--- src/rtl/act_cfg_pkg.sv ---
// Shared types and constants for the S2 cell configuration loader.
// Frame geometry helpers used by the loader and its shadow register.
package act_cfg_pkg;

    typedef enum logic [1:0] {
        IDLE,
        SHIFT,
        PARITY,
        COMMIT
    } state_t;

    localparam int NUM_FIELDS = 4;

    localparam int F_D00 = 0;
    localparam int F_D01 = 1;
    localparam int F_D10 = 2;
    localparam int F_D11 = 3;

    function automatic int frame_len(input int ncells, input int xlen);
        return ncells * NUM_FIELDS * xlen;
    endfunction

    function automatic int idx_width(input int frame);
        return (frame > 1) ? $clog2(frame) : 1;
    endfunction

endpackage

--- src/rtl/act_cfg_shift_reg.sv ---
// Frame-wide shadow register written one bit at a time by index,
// unpacked into the four per-field bus views (ACT_CFG_PARITY_EN adds odd).
module act_cfg_shift_reg
    import act_cfg_pkg::*;
#(
    parameter int XLEN   = 2,
    parameter int NCELLS = 4,
    parameter int FRAME  = frame_len(NCELLS, XLEN),
    parameter int IW     = idx_width(FRAME)
) (
    input  logic                   clock,
    input  logic                   reset,
    input  logic                   clear,
    input  logic                   wr_en,
    input  logic [IW-1:0]          wr_idx,
    input  logic                   wr_bit,
`ifdef ACT_CFG_PARITY_EN
    output logic                   odd,
`endif
    output logic [NCELLS*XLEN-1:0] d00,
    output logic [NCELLS*XLEN-1:0] d01,
    output logic [NCELLS*XLEN-1:0] d10,
    output logic [NCELLS*XLEN-1:0] d11
);

    logic [FRAME-1:0] shadow;

    // Shadow is cleared on reset or a new frame, else written bit by bit.
    always_ff @(posedge clock) begin
        if (reset || clear) begin
            shadow <= '0;
        end else if (wr_en) begin
            shadow[wr_idx] <= wr_bit;
        end
    end

`ifdef ACT_CFG_PARITY_EN
    assign odd = ^shadow;
`endif

    for (genvar c = 0; c < NCELLS; c++) begin : g_cell
        localparam int BASE = c * NUM_FIELDS * XLEN;
        for (genvar b = 0; b < XLEN; b++) begin : g_bit
            assign d00[c*XLEN+b] = shadow[BASE + F_D00*XLEN + b];
            assign d01[c*XLEN+b] = shadow[BASE + F_D01*XLEN + b];
            assign d10[c*XLEN+b] = shadow[BASE + F_D10*XLEN + b];
            assign d11[c*XLEN+b] = shadow[BASE + F_D11*XLEN + b];
        end
    end

endmodule

--- src/rtl/act_s2_cfg_loader.sv ---
// Serial frame loader with atomic commit to the S2 cell data buses.
// Optional even-parity trailer bit enabled by ACT_CFG_PARITY_EN.
module act_s2_cfg_loader
    import act_cfg_pkg::*;
#(
    parameter int XLEN   = 2,
    parameter int NCELLS = 4
) (
    input  logic                   clock,
    input  logic                   reset,
    input  logic                   start,
    input  logic                   abort,
    input  logic                   cfg_bit,
    input  logic                   cfg_valid,
    output logic                   cfg_ready,
    output logic                   busy,
    output logic                   cfg_done,
    output logic                   cfg_err,
    output logic [NCELLS*XLEN-1:0] d00_bus,
    output logic [NCELLS*XLEN-1:0] d01_bus,
    output logic [NCELLS*XLEN-1:0] d10_bus,
    output logic [NCELLS*XLEN-1:0] d11_bus
);

    localparam int FRAME = frame_len(NCELLS, XLEN);
    localparam int CW    = idx_width(FRAME);
    localparam int BW    = NCELLS * XLEN;

    localparam logic [CW-1:0] LAST = CW'(FRAME - 1);

    state_t        state;
    state_t        state_nx;
    logic [CW-1:0] cnt;
    logic [CW-1:0] cnt_nx;
    logic          xfer;
    logic          sh_clr;
    logic          sh_wr;
    logic          commit;
    logic [BW-1:0] v00;
    logic [BW-1:0] v01;
    logic [BW-1:0] v10;
    logic [BW-1:0] v11;

`ifdef ACT_CFG_PARITY_EN
    logic odd;
    logic err_set;
    logic err_clr;
`endif

    assign xfer = cfg_valid & cfg_ready;

    act_cfg_shift_reg #(
        .XLEN   (XLEN),
        .NCELLS (NCELLS),
        .FRAME  (FRAME),
        .IW     (CW)
    ) u_shadow (
        .clock  (clock),
        .reset  (reset),
        .clear  (sh_clr),
        .wr_en  (sh_wr),
        .wr_idx (cnt),
        .wr_bit (cfg_bit),
`ifdef ACT_CFG_PARITY_EN
        .odd    (odd),
`endif
        .d00    (v00),
        .d01    (v01),
        .d10    (v10),
        .d11    (v11)
    );

    // Next-state, counter and strobe decode; abort beats any transfer.
    always_comb begin
        state_nx  = state;
        cnt_nx    = cnt;
        cfg_ready = 1'b0;
        busy      = (state != IDLE);
        sh_clr    = 1'b0;
        sh_wr     = 1'b0;
        commit    = 1'b0;
`ifdef ACT_CFG_PARITY_EN
        err_set   = 1'b0;
        err_clr   = 1'b0;
`endif
        unique case (state)
            IDLE: begin
                if (start && !abort) begin
                    state_nx = SHIFT;
                    cnt_nx   = '0;
                    sh_clr   = 1'b1;
`ifdef ACT_CFG_PARITY_EN
                    err_clr  = 1'b1;
`endif
                end
            end
            SHIFT: begin
                cfg_ready = 1'b1;
                if (abort) begin
                    state_nx = IDLE;
                end else if (xfer) begin
                    sh_wr  = 1'b1;
                    cnt_nx = cnt + 1'b1;
                    if (cnt == LAST) begin
`ifdef ACT_CFG_PARITY_EN
                        state_nx = PARITY;
`else
                        state_nx = COMMIT;
`endif
                    end
                end
            end
            PARITY: begin
`ifdef ACT_CFG_PARITY_EN
                cfg_ready = 1'b1;
                if (abort) begin
                    state_nx = IDLE;
                end else if (xfer) begin
                    if (odd ^ cfg_bit) begin
                        err_set  = 1'b1;
                        state_nx = IDLE;
                    end else begin
                        state_nx = COMMIT;
                    end
                end
`else
                state_nx = IDLE;
`endif
            end
            COMMIT: begin
                commit   = 1'b1;
                state_nx = IDLE;
            end
            default: begin
                state_nx = IDLE;
            end
        endcase
    end

    // State, counter, done pulse and the active buses.
    always_ff @(posedge clock) begin
        if (reset) begin
            state    <= IDLE;
            cnt      <= '0;
            cfg_done <= 1'b0;
            d00_bus  <= '0;
            d01_bus  <= '0;
            d10_bus  <= '0;
            d11_bus  <= '0;
        end else begin
            state    <= state_nx;
            cnt      <= cnt_nx;
            cfg_done <= commit;
            if (commit) begin
                d00_bus <= v00;
                d01_bus <= v01;
                d10_bus <= v10;
                d11_bus <= v11;
            end
        end
    end

`ifdef ACT_CFG_PARITY_EN
    // Sticky parity error: set on a bad trailer, cleared by a new start.
    always_ff @(posedge clock) begin
        if (reset) begin
            cfg_err <= 1'b0;
        end else if (err_clr) begin
            cfg_err <= 1'b0;
        end else if (err_set) begin
            cfg_err <= 1'b1;
        end
    end
`else
    assign cfg_err = 1'b0;
`endif

endmodule

--- config.mk ---
export PLATFORM = asap7
export DESIGN_NAME = act_s2_cfg_loader
export DESIGN_NICKNAME = d
export VERILOG_FILES = /design/src/rtl/act_cfg_pkg.sv /design/src/rtl/act_cfg_shift_reg.sv /design/src/rtl/act_s2_cfg_loader.sv
export SDC_FILE = /design/constraint.sdc
export NUM_CORES = 1
export LEC_CHECK = 0
export BUFFER_PORTS_ARGS = -buffer_cell BUFx4_ASAP7_75t_R
export CELL_PAD_IN_SITES_DETAIL_PLACEMENT = 0
export CELL_PAD_IN_SITES_GLOBAL_PLACEMENT = 1
export CORE_ASPECT_RATIO = 1.2
export CORE_MARGIN = 2.5
export CORE_UTILIZATION = 29
export CORNER = TC
export CTS_BUF_LIST = BUFx4_ASAP7_75t_R
export DETAILED_ROUTE_END_ITERATION = 10
export GPL_TIMING_DRIVEN = 1
export PLACE_DENSITY_LB_ADDON = 0.05
export SLEW_MARGIN = 20
export SYNTH_ARGS = -nofsm -noshare
export SYNTH_HDL_FRONTEND = slang
export SYNTH_SLANG_ARGS = --single-unit
--- constraint.sdc ---
# times in ps, capacitances in fF
create_clock -name clock -period 342 [get_ports clock]
set_input_delay 17.1 -clock clock [delete_from_list [all_inputs] [get_ports clock]]
set_output_delay 17.1 -clock clock [all_outputs]
set_load 1 [all_outputs]
--- asap7_excerpts/config.mk ---
# Some lines of asap7/config.mk
# A value set with ?= is a default, which the design's own settings replace.
export DONT_USE_CELLS          = *x1p*_ASAP7* *xp*_ASAP7*
export DONT_USE_CELLS          += SDF* ICG*
export IO_PLACER_H             ?= M4
export IO_PLACER_V             ?= M5
export PLACE_DENSITY ?= 0.60
export MIN_ROUTING_LAYER       ?= M2
export MIN_CLK_ROUTING_LAYER   ?= M4
export MAX_ROUTING_LAYER       ?= M7
--- asap7_excerpts/tech.lef ---
# Some lines of asap7/lef/asap7_tech_1x_201209.lef
LAYER M2
  TYPE ROUTING ;
  DIRECTION HORIZONTAL ;
  WIDTH 0.018 ;
  PITCH 0.045 0.036 ;
END M2
LAYER M3
  TYPE ROUTING ;
  DIRECTION VERTICAL ;
  PITCH 0.036 ;
  WIDTH 0.018 ;
END M3
LAYER M4
  TYPE ROUTING ;
  DIRECTION HORIZONTAL ;
  PITCH 0.048 ;
  WIDTH 0.024 ;
END M4
LAYER M5
  TYPE ROUTING ;
  DIRECTION VERTICAL ;
  PITCH 0.048 ;
  WIDTH 0.024 ;
END M5
LAYER M6
  TYPE ROUTING ;
  DIRECTION HORIZONTAL ;
  PITCH 0.064 ;
  WIDTH 0.032 ;
END M6
LAYER M7
  TYPE ROUTING ;
  DIRECTION VERTICAL ;
  PITCH 0.064 ;
  WIDTH 0.032 ;
  TYPE ROUTING ;
  DIRECTION VERTICAL ;
END M7
# Some lines of asap7/lef/asap7sc7p5t_28_R_1x_220121a.lef
SITE asap7sc7p5t
  CLASS CORE ;
  SIZE 0.054 BY 0.270 ;
END asap7sc7p5t
--- asap7_excerpts/setRC.tcl ---
# Some lines of asap7/setRC.tcl
# kohm/um and fF/um, for estimates until the routed wires are extracted.
set_layer_rc -layer M2 -resistance 4.62311E-02 -capacitance 1.84542E-01
set_layer_rc -layer M3 -resistance 3.63251E-02 -capacitance 1.53955E-01
set_layer_rc -layer M4 -resistance 2.03083E-02 -capacitance 1.89434E-01
set_layer_rc -layer M5 -resistance 1.93005E-02 -capacitance 1.71593E-01
set_layer_rc -layer M6 -resistance 1.18619E-02 -capacitance 1.76146E-01
set_layer_rc -layer M7 -resistance 1.25311E-02 -capacitance 1.47030E-01
set_wire_rc -signal -resistance 3.23151E-02 -capacitance 1.73323E-01
set_wire_rc -clock -resistance 5.13971E-02 -capacitance 1.44549E-01
--- asap7_excerpts/cells.lib ---
/* Excerpt of the cell library that the flow read, with its values unchanged. It holds, for a
   selection of cell families, the type with the most total area after synthesis of run 1. It also
   covers part of the worst setup path after layout of run 1. Some of that path's arcs have their
   delay table, in full. Further tables are examples, with their first few index points only. Units
   and nominal conditions, the same in each file, are given once. Other cells, attributes and tables
   are omitted. */
/* asap7/lib/NLDM/asap7sc7p5t_OA_RVT_TT_nldm_211120.lib.gz */
library (asap7sc7p5t_OA_RVT_TT_nldm_211120) {
  delay_model : table_lookup;
  capacitive_load_unit (1,ff);
  leakage_power_unit : "1pW";
  time_unit : "1ps";
  voltage_unit : "1V";
  nom_temperature : 25;
  nom_voltage : 0.7;
  operating_conditions (PVT_0P7V_25C) {
    process : 1;
    temperature : 25;
    voltage : 0.7;
  }
  cell (OA211x2_ASAP7_75t_R) {
    area : 0.11664;
    leakage_power () {
      value : 158.446;
    }
    pin (Y) {
      direction : output;
      function : "(A1 * B * C) + (A2 * B * C)";
    }
    pin (A1) {
      direction : input;
      capacitance : 0.488092;
    }
    pin (A2) {
      direction : input;
      capacitance : 0.516908;
    }
    pin (B) {
      direction : input;
      capacitance : 0.393812;
    }
    pin (C) {
      direction : input;
      capacitance : 0.404454;
    }
  }
}
/* asap7/lib/NLDM/asap7sc7p5t_SEQ_RVT_TT_nldm_220123.lib */
library (asap7sc7p5t_SEQ_RVT_TT_nldm_220123) {
  power_lut_template (passive_power_template_7x1) {
    variable_1 : input_transition_time;
  }
  cell (DFFHQNx1_ASAP7_75t_R) {
    area : 0.2916;
    leakage_power () {
      value : 229.737;
    }
    pin (QN) {
      direction : output;
      function : "IQN";
    }
    pin (CLK) {
      direction : input;
      capacitance : 0.474736;
      internal_power () {
        when : "(!D * !QN)";
        fall_power (passive_power_template_7x1) {
          index_1 ("5, 10, 20");
          values ( \
            "0.573837, 0.570405, 0.564506" \
          );
        }
      }
    }
    pin (D) {
      direction : input;
      capacitance : 0.558822;
    }
    ff (IQN,IQNN) {
      clocked_on : "CLK";
      next_state : "!D";
    }
  }
}
/* asap7/lib/NLDM/asap7sc7p5t_SIMPLE_RVT_TT_nldm_211120.lib.gz */
library (asap7sc7p5t_SIMPLE_RVT_TT_nldm_211120) {
  lu_table_template (delay_template_7x7_x1) {
    variable_1 : input_net_transition;
    variable_2 : total_output_net_capacitance;
  }
  cell (AND3x2_ASAP7_75t_R) {
    area : 0.10206;
    pin (Y) {
      direction : output;
      function : "(A * B * C)";
      timing () {
        related_pin : "C";
        timing_sense : positive_unate;
        timing_type : combinational;
        cell_rise (delay_template_7x7_x1) {
          index_1 ("5, 10, 20, 40, 80, 160, 320");
          index_2 ("1.44, 2.88, 5.76, 11.52, 23.04, 46.08, 92.16");
          values ( \
            "28.4728, 32.6831, 39.7317, 52.047, 75.2912, 121.055, 212.298", \
            "29.4697, 33.7003, 40.7189, 53.0477, 76.2964, 122.062, 213.306", \
            "31.2282, 35.4503, 42.4822, 54.8021, 78.0484, 123.815, 215.06", \
            "34.4081, 38.6783, 45.7225, 58.0722, 81.328, 127.091, 218.334", \
            "39.4322, 43.8043, 50.9881, 63.4838, 86.8815, 132.658, 223.892", \
            "46.8616, 51.4151, 58.7576, 71.4573, 94.9585, 140.929, 232.218", \
            "57.3163, 62.2785, 70.1061, 83.1263, 106.639, 152.69, 244.015" \
          );
        }
      }
    }
    pin (A) {
      direction : input;
      capacitance : 0.590458;
    }
    pin (B) {
      direction : input;
      capacitance : 0.550805;
    }
    pin (C) {
      direction : input;
      capacitance : 0.584114;
    }
  }
  cell (NAND2x1_ASAP7_75t_R) {
    area : 0.08748;
    leakage_power () {
      value : 91.2355;
    }
    pin (Y) {
      direction : output;
      function : "(!A) + (!B)";
    }
    pin (A) {
      direction : input;
      capacitance : 0.990183;
    }
    pin (B) {
      direction : input;
      capacitance : 0.990331;
    }
  }
  cell (OR5x1_ASAP7_75t_R) {
    area : 0.11664;
    pin (Y) {
      direction : output;
      function : "(A) + (B) + (C) + (D) + (E)";
      timing () {
        related_pin : "A";
        timing_sense : positive_unate;
        timing_type : combinational;
        cell_fall (delay_template_7x7_x1) {
          index_1 ("5, 10, 20, 40, 80, 160, 320");
          index_2 ("0.72, 1.44, 2.88, 5.76, 11.52, 23.04, 46.08");
          values ( \
            "36.8071, 41.353, 48.6272, 60.4878, 81.0012, 119.188, 194.038", \
            "37.5952, 42.1319, 49.4016, 61.2732, 81.7868, 119.969, 194.811", \
            "39.6662, 44.2094, 51.4692, 63.3391, 83.8925, 122.037, 196.901", \
            "45.0645, 49.4377, 56.6735, 68.7139, 89.2753, 127.391, 202.287", \
            "54.0777, 58.7202, 66.1094, 78.1715, 98.5103, 136.784, 211.576", \
            "67.3983, 72.0429, 79.4528, 91.5553, 112.456, 150.986, 225.877", \
            "86.2569, 91.3005, 98.9752, 111.239, 132.192, 170.899, 246.521" \
          );
        }
      }
    }
    pin (A) {
      direction : input;
      capacitance : 0.516661;
    }
    pin (B) {
      direction : input;
      capacitance : 0.469667;
    }
    pin (C) {
      direction : input;
      capacitance : 0.468006;
    }
    pin (D) {
      direction : input;
      capacitance : 0.468636;
    }
    pin (E) {
      direction : input;
      capacitance : 0.505944;
    }
  }
}
* Word level (Yosys, flattened, before mapping)
Cells that the tools add are included.
** Cells by class
- Multiplexer cells :: 19
- $add $sub $neg :: 1
- Reduce and logical (&&, ||, !) cells :: 10
- Magnitude comparators :: 2
- Eq/ne operators :: 9
- Bitwise logic cells :: 1
** Operators with widths (number)
- $bwmux W32 :: 1
- $mux W5 :: 3
- $pmux W5 S2 :: 1
- $mux W1 :: 8
- $mux W2 :: 4
- $lt A5 B6 Y1 const B :: 1
- $ne A2 B2 Y1 const B :: 3
- $ne A3 B3 Y1 const B :: 2
- $pmux W2 S3 :: 1
- $add A5 B1 Y5 const B :: 1
- $demux W1 S5 :: 1
- $eq A5 B5 Y1 const B :: 1
- $ge A5 B1 Y1 const B :: 1
- $eq A2 B2 Y1 const B :: 2
- $reduce_and A4 Y1 :: 1
- $reduce_bool A2 Y1 :: 2
- $reduce_and A3 Y1 :: 1
- $eq A2 B1 Y1 const B :: 1
- $logic_and A1 B1 Y1 :: 2
- $logic_not A2 Y1 :: 1
- $reduce_or A2 Y1 :: 1
- $and A1 B1 Y1 :: 1
- $logic_not A1 Y1 :: 1
- $logic_or A1 B1 Y1 :: 1
** Storage, ports and cells
- Word-level logic and storage cells :: 50
- Register bits :: 72

* Longest topological paths before layout
Gate-level depths: netlist of run 1.
- Word-level depth :: 6
- Gate-level depth with buffers :: 7
- Depth with buffers taken out :: 4

* Modules after synthesis
From an unflattened synthesis of run 1, not the netlist that was laid out.
** Unflattened totals
- Cells, all modules :: 393
- Area total of the unflattened synthesis :: 48.376 sq um
** By module, submodules not included
- act_s2_cfg_loader :: instances 1, cells an instance 196, sequential area each 11.664 sq um, area each 24.655 sq um
- act_cfg_shift_reg :: instances 1, cells an instance 197, sequential area each 9.331 sq um, area each 23.722 sq um

* Worst setup path before layout of run 1
OpenSTA, ideal clock, no wires.
- Path kind :: reg-to-reg
- From :: reg cnt[1]
- To :: reg u_shadow.shadow[31]
- Required time :: 321.8 ps
- Period minus slack after synthesis :: 252.6 ps
- Path slack :: 89.4 ps
- Setup time :: 20.2 ps
- Arrival time :: 232.4 ps
- Stages on the path, launching flop included :: 6
- Path through :: DFFHQNx1 OR2x2 OR5x1 BUFx6f OAI21x1 AND3x2
** Between the ends
- Word-level cells in the longest chain between the ends :: 5
- Elaborated cells on any way between the ends :: 6
- Those cells by class :: order compare (2); mux (3); reduce/logical (1)
** Ends and longest elaborated chain
- start, declared :: RTL line act_s2_cfg_loader.sv:33 : logic [CW-1:0] cnt;
- start signal, assigned :: RTL line act_s2_cfg_loader.sv:152 : cnt <= cnt_nx;
- $lt A5 B6 Y1 (implied by the code) / $ge A5 B1 Y1 (equally long branches) :: RTL line act_cfg_shift_reg.sv:33 : shadow[wr_idx] <= wr_bit;
- $logic_and A1 B1 Y1 (implied by the code) :: RTL line act_cfg_shift_reg.sv:33
- $mux W1 (implied by the code) :: RTL line act_cfg_shift_reg.sv:33
- $demux W1 S5 * :: RTL line act_cfg_shift_reg.sv:33
- $bwmux W32 * :: RTL line act_cfg_shift_reg.sv:33
- end signal, assigned by index :: RTL line act_cfg_shift_reg.sv:33
- end, declared :: RTL line act_cfg_shift_reg.sv:26 : logic [FRAME-1:0] shadow;
Every way passes the cells marked *; elsewhere a longest branch is shown, timed or not.
A chain may end at the register's enable or synchronous reset.

* Final worst setup path of run 1
- From :: reg state[1]
- To :: reg u_shadow.shadow[11]
** Between the ends
- Word-level cells in the longest chain between the ends :: 6
- Elaborated cells on any way between the ends :: 9
- Those cells by class :: eq/ne (1); mux (5); bitwise (1); reduce/logical (2)
** Ends and longest elaborated chain
- start, declared :: RTL line act_s2_cfg_loader.sv:31 : state_t state;
- start signal, assigned :: RTL line act_s2_cfg_loader.sv:151 : state <= state_nx;
- $eq A2 B1 Y1 :: RTL line act_s2_cfg_loader.sv:86 : unique case (state)
- $mux W1 :: RTL line act_s2_cfg_loader.sv:86
- $and A1 B1 Y1 :: RTL line act_s2_cfg_loader.sv:50 : assign xfer = cfg_valid & cfg_ready;
- $mux W1 :: RTL line act_s2_cfg_loader.sv:101 : end else if (xfer) begin
- $mux W1 :: RTL line act_s2_cfg_loader.sv:99 : if (abort) begin
- $mux W1 :: RTL line act_s2_cfg_loader.sv:86
Parallel ways exist; a longest one is shown, timed or not.

* Cells and area after synthesis of run 1, for the excerpt's cell types
** Cells by type
- DFFHQNx1 :: number 72, area 20.995 sq um
- OA211x2 :: number 49, area 5.715 sq um
- NAND2x1 :: number 35, area 3.062 sq um
- AND3x2 :: number 7, area 0.714 sq um
- OR5x1 :: number 4, area 0.467 sq um
- other types (22) :: number 213, area 17.132 sq um
- total :: number 380, area 48.085 sq um

* Cell delays on the worst setup path of the routed design of run 1
Extracted parasitics: loads include the wires, and delays are computed at the effective capacitance, not at the whole load.
** Start of the path
- Path kind :: reg-to-reg
- Launch clock arrival :: 64.5 ps
** Arcs
- DFFHQNx1 :: timing arc CLK->QN, edges rise->rise, input wire delay 0.0 ps, input slew 23.1 ps, fanout 9, load 8.48 fF, cell delay 89.7 ps
- INVx3 :: timing arc A->Y, edges rise->fall, input wire delay 0.2 ps, input slew 86.6 ps, fanout 7, load 4.59 fF, cell delay 23.9 ps
- OR5x1 :: timing arc A->Y, edges fall->fall, input wire delay 0.8 ps, input slew 30.5 ps, fanout 14, load 14.56 fF, cell delay 93.3 ps
- OAI21x1 :: timing arc A1->Y, edges fall->rise, input wire delay 5.9 ps, input slew 118.5 ps, fanout 1, load 0.66 fF, cell delay 29.2 ps
- AND3x2 :: timing arc C->Y, edges rise->rise, input wire delay 0.1 ps, input slew 33.0 ps, fanout 1, load 0.73 fF, cell delay 31.2 ps
** End of the path
- Arrival time :: 338.8 ps
- Required time :: 393.0 ps
- Path slack :: 54.2 ps

==> results.md, run 1 <==
* Power per cell area at 7640 nW/um^2
* Share of the synthesized area in the top cell type at a little over two fifths
* Status: finished clean
* Ranking of synthesized cells by area: DFFHQNx1 44%, OA211x2 12%, NAND2x1 6.4%
* Initial core utilization at 29.9%
* Vias at about 3300
* Vias in the first global route at approximately 3200
* RePlAce Congestion at slightly above 0.5
* Placed cells at roughly 500
* Chip height at between 15 and 20 um
* Internal reg-to-reg setup slack at between 50 and 60 ps
* Net count after synthesis at ~390
* Vias per cell at about 6.4
* Clock transition at path regs at 23 ps
* Ys Warns at 1
* Flop pwr share at 59.5%
* Register bit total from synthesis at 72
* Most common cell after layout, fill and taps aside: DFFHQNx1
* Global-route wire length before repair at ~1700 um
* Max frequency at ~3.5 GHz
* CTS Buf Count at 9
* Routed WL at approximately 1100 um
* Max Cap Viol at 0
* CTS max path bufs at 2
* Hpwl dp at ~750 um
* RR Startpoint: state[1]
* Slew HR at ~43%
* Post-Syn Area at 48.1 um^2
* Maximum VDD drop at between 0.0015 and 0.002 V
* M2 GRT Util at a little under a tenth
* Max Slew Vio Count at 0
* Largest net degree at the start of global routing at 66
* Cells after Synth at 380
* Tightest Pin Transition at 181 ps
* Setup crit start kind: flip-flop
* Htree depth at 3
* Antenna Nets Post-Route at 0
* Commonest cells after routing, fill and taps aside: 72 x DFFHQNx1, 60 x INVx1, 51 x BUFx4
* Unique masters post-synth at 27
* Worst Skew at ~4.6 ps
* WP data arrival at 339 ps
* Layout cell share with drive strength beyond 1 at 32.5%
* I/O Buffers at 40
* Num rows at 51
* Cts repair resizes at 0
* Pwr Total at between 0.0004 and 0.0005 W
* Setup TNS at 0 ps
* Setup violators final at 0
* Yosys top cell by area: DFFHQNx1
* Worst Setup SP: state[1]
* Drt wl/cell at approximately 2.1 um
* GR Layer Usage M4 at roughly 1.5%
* Number of DRC markers in iteration 0 at 66
* Pleak at around 55 nW
* Residual DRC count at 0
* Busiest grt layer: M2
* Worst setup path class: reg -> reg
* Clk sink count at 72
* Final net count at 416
* Worst Hold Class: in -> reg
* Net Sw Power at slightly above 0.0001 W
* Mapped Avg Cell Area at around 0.13 um^2
* Worst reg2reg endpoint: u_shadow.shadow[11]
* CTS root buf: BUFx4
* Combinational power share at approximately 4.4%
* Sw Share at 24.7%
* Worst R2R Path Depth at 4
* RSZ-0062 raised after global routing: no
* Fin crit period at 288 ps
* Crit path max fanout at 14
* Fillers at 825
* GRT Util Overall at around 4.2%
* Critical Path RT at approximately 390 ps
* Clock Power Share at roughly 36%
* Die area at approximately 320 um^2
* Worst-skew pair later-pin latency at approximately 65 ps
* Period utilization at 84.1%
* Gr ovfl total at 0
* GRT M3 Usage at about 8%
* Core Region at between 150 and 200 um^2
* Sequential area share after synthesis at around 44%
* Internal power at 0.000315 W
* Fin cells at a little over 500
* Ports at 42
* CP endpoint kind: flip-flop
* Ant. Diodes at 0
* CTS tree: done
* Die X at about 17 um
* Pre-Repair DR Iteration Count at 3
* CP endpoint: u_shadow.shadow[11]
* Fin. Hold Viols at 0
* Layout area overhead at 14.0%
## cell usage after synthesis
cell and n:
AOI21x1 2, AO21x1 5, AND3x1 33, BUFx6f 3
NAND2x1 35, AND5x1 4, OR2x2 1, TIELOx1 1
NOR2x1 3, OR3x1 23, INVx1 60, BUFx2 18
OAI21x1 15, OR4x1 20, INVx2 1, AND4x1 3
OR5x1 4, NAND2x2 1, BUFx3 8, INVx3 1
DFFHQNx1 72, OA211x2 49, OA21x2 1, AND2x2 8
AND3x2 7, AO31x2 1, OA31x2 1
## flip-flops by register name, indices dropped and copies added (netlist names)
name / flops
cfg_done: 1
cnt: 5
d00_bus: 8
d01_bus: 8
d10_bus: 8
d11_bus: 8
state: 2
u_shadow.shadow: 32
## metal layers
layer | vias up | wire [um]
M3 | 100 | 522
M6 | 0 | 0
M7 | - | 0
M4 | 40 | 47
M5 | 0 | 36
M2 | 1820 | 466
M1 | 1368 | -
## stage by stage
step           setup WS [ps]  util, %  hold slack (ps)  instance area [um^2]
2_1_floorplan           89.4        -             36.2                  48.1
3_3_place_gp            59.6     33.1             59.9                  53.2
3_5_place_dp            54.6     33.1             59.9                  53.2
4_1_cts                 55.2     34.1             5.56                  54.8
5_1_grt                 41.2     34.1             2.49                  54.8
6_report                54.2     34.1             7.29                  54.8
## worst max-delay path, cell delays in order (launching register included)
cell and delay [ps]:
DFFHQNx1 90, INVx3 24, OR5x1 93, OAI21x1 29, AND3x2 31
## power groups by stage
stage                     clock network [W]  registers, W   logic, W
after floorplan                           0      0.000260  0.0000154
after global placement                    0      0.000260  0.0000184
after detailed placement                  0      0.000260  0.0000183
after CTS                          0.000156      0.000249  0.0000188
after global routing               0.000164      0.000249  0.0000198
final                              0.000151      0.000249  0.0000184
## cells by family (layout without fill, tap and decap cells)
logic type / count (synthesis) / in the layout / synth area share, %
other: 1 / 1 / 0.0910
buffers and inverters: 91 / 126 / 10.8
flip-flops: 72 / 72 / 43.7
AND/OR/NAND/NOR: 142 / 142 / 27.3
AO/OA/AOI/OAI: 74 / 74 / 18.1
## area by class of cell
class	count	area [um^2]	area share, %
well taps	102	2.97	5.42
multi-input cells	216	21.8	39.8
inverters	62	2.76	5.03
clock inverters	5	0.306	0.558
repair buffers	48	4.80	8.75
flip-flops and latches	72	21.0	38.3
tie cells	1	0.0437	0.0798
clock buffers	11	1.12	2.05
## worst min-delay path by stage
stage | cells after the start | slack (ps) | start | end
2_1_floorplan | 1 | 36 | start | state[0]
3_3_place_gp | 3 | 60 | abort | state[1]
3_5_place_dp | 3 | 60 | abort | state[1]
4_1_cts | 3 | 6 | start | state[0]
5_1_grt | 3 | 2 | start | state[0]
6_report | 3 | 7 | start | state[0]
## timing repair
item | in CTS | in global routing
hold buffers | 3 | 0
setup buffers | 0 | 0
endpoints found under the hold margin | 2 | 0
(Power assumes the default switching activity.)
==> run 2: changes to the inputs <==
==> constraint.sdc (replaced) <==
# times in ps, capacitances in fF
create_clock -name clock -period 250 [get_ports clock]
set_input_delay 12.5 -clock clock [delete_from_list [all_inputs] [get_ports clock]]
set_output_delay 12.5 -clock clock [all_outputs]
set_load 1 [all_outputs]
==> run 2 against run 1 <==
Effect of this change: first-iteration DRC count up 55%; largest power group unchanged; final area rose by 4.5%; total power increased by 38%; largest cell class unchanged; critical path depth rose by 2; cell count grew 4.6%; sequential cell count unchanged; die area unchanged; global-route usage up 0.066 points; highest routed layer unchanged; sequential share of layout area decreased by 1.6 points; utilization up 1.6 points; via count rose by 1.0%; count of clock-buffer cells in the layout did not move.
==> results.md, run 2 (synthesis results as in run 1) <==
* Status: finished clean
* CP endpoint kind: flip-flop
* Design area at ~57 um^2
* Setup TNS at 0 ps
* Critical Path, Cell by Cell: BUFx6f -> OR3x1 -> OR4x1 -> OR4x1 -> BUFx2 -> INVx1
* Final net count at between 400 and 500
* Final WS setup at around 5.7 ps
* Pre-Repair DR Iteration Count at 4
* Fillers at ~810
* Max frequency at between 4 and 5 GHz
* Max stage delay on crit path at 66 ps
* Largest net degree at the start of global routing at 35
* Gr ovfl total at 0
* Length of routed wiring on M2 at around 460 um
* Htree depth at 3
* Setup crit start kind: flip-flop
* Critical Path RT at 302 ps
* CTS tree: done
* Crit path max fanout at 7
* Fin. Hold Viols at 0
* M4 wire length at between 50 and 60 um
* Num rows at 51
* Antenna Nets Post-Route at 0
* Ant. Diodes at 0
* Worst setup path class: reg -> reg
* Die area at 320 um^2
* DR WL M3 at roughly 550 um
* CTS max path bufs at 2
* Pre-CTS setup slack at roughly 8 ps
* RSZ-0062 raised after global routing: no
* Worst Hold Class: in -> reg
* Multi-input logic area at about 22 um^2
* RePlAce Congestion at approximately 0.51
* Fin crit period at around 240 ps
* Layout cell share with drive strength beyond 1 at 36.4%
* Core Region at ~160 um^2
* Commonest cells after routing, fill and taps aside: 71 x DFFHQNx1, 60 x INVx1, 51 x BUFx4
* Vias in the first global route at 3141
* Layout area overhead at 19.2%
* WP data arrival at about 300 ps
* Tightest Pin Transition at between 80 and 90 ps
* CTS root buf: BUFx4
* Top reg by flops: u_shadow.shadow
* Worst-skew pair later-pin latency at 64 ps
* Most common cell after layout, fill and taps aside: DFFHQNx1
* Max Slew Vio Count at 0
* CTS Buf Count at 9
* Crit path max-delay cell type: DFFHQNx1
* Maximum VDD drop at approximately 0.0021 V
* Clock transition at path regs at between 20 and 25 ps
* Period utilization at 97.7%
* Post-DP Area at 55.3 um^2
* Die X at 16.8 um
* Setup violators final at 0
* Hpwl dp at 798 um
* Max reg flops at 32
* Power per cell area at just over 10000 nW/um^2
* Placed cells at 518
* Fin cells at between 500 and 600
* Global-route wire length before repair at roughly 1700 um
* GRT Util Overall at under 10%
* Routed WL at approximately 1100 um
* Crit path max-delay family: simple AND/OR/NAND/NOR gates
* Ports at 42
* Most common cell on crit path: OR4x1
* Register Area at between 20 and 25 um^2
* Slew HR at 74.1%
* Clk sink count at 72
* Max Cap Viol at 0
* Pleak at 60.3 nW
* Drt wl/cell at around 2.0 um
* Worst Skew at ~3.5 ps
* Chip height at roughly 19 um
* I/O Buffers at 40
* Number of DRC markers in iteration 0 at between 100 and 150
* Residual DRC count at 0
* Vias per cell at ~6.2
* Vias at approximately 3400
* Buf/Inv on CP at 3
* Initial core utilization at ~30%
run 2: worst paths after layout:
check,start,endpoint,cells after the start,slack (ps)
min reg2reg,u_shadow.shadow[16],u_shadow.shadow[16],2,68
max,cnt[2],state[1],6,6
max reg2reg,cnt[2],state[1],6,6
min,cfg_valid,cnt[2],4,18
run 2: metal layers:
| metal | up-vias | global-route usage [%] | share of wire [%] |
|---|---|---|---|
| M7 | - | 0 | 0 |
| M6 | 0 | 0 | 0 |
| M5 | 0 | 1.85 | 3.7 |
| M4 | 38 | 1.28 | 4.7 |
| M3 | 101 | 8.41 | 50 |
| M2 | 1807 | 9.09 | 42 |
| M1 | 1416 | - | - |
run 2: where the power goes:
part | switching, W | internal, W | total [W]
clock | 0.000123 | 0.0000849 | 0.000208
combinational | 0.0000188 | 0.0000103 | 0.0000291
sequential | 0.000000741 | 0.000339 | 0.000340
run 2: repair_timing:
item	in CTS	in global routing
endpoints found under the hold margin	2	2
gates resized for setup	0	2
hold buffers	4	2
setup endpoints to repair	0	9
setup buffers	0	1
run 2: layout make-up:
class                      instances  share of cell area, %
multi-input combinational        216                   38.1
sequential                        72                   36.6
timing repair buffer              72                   12.7
tap                              102                   5.19
inverter                          62                   4.81
clock buffer                      11                   1.96
clock inverter                     5                  0.560
tie                                1                 0.0763
run 2: stage by stage:
step	utilization (%)	total power, W	hold slack, ps
floorplan	-	0.000376	31.6
global placement	34.4	0.000383	52.6
detailed placement	34.4	0.000383	52.9
CTS	35.5	0.000584	0.655
global route	35.7	0.000599	14.5
finish	35.7	0.000578	17.8
run 2: worst reg2reg max path, stage by stage, from the launching register on:
cell	delay (ps)
DFFHQNx1	66
BUFx6f	29
OR3x1	33
OR4x1	40
OR4x1	38
BUFx2	20
INVx1	7
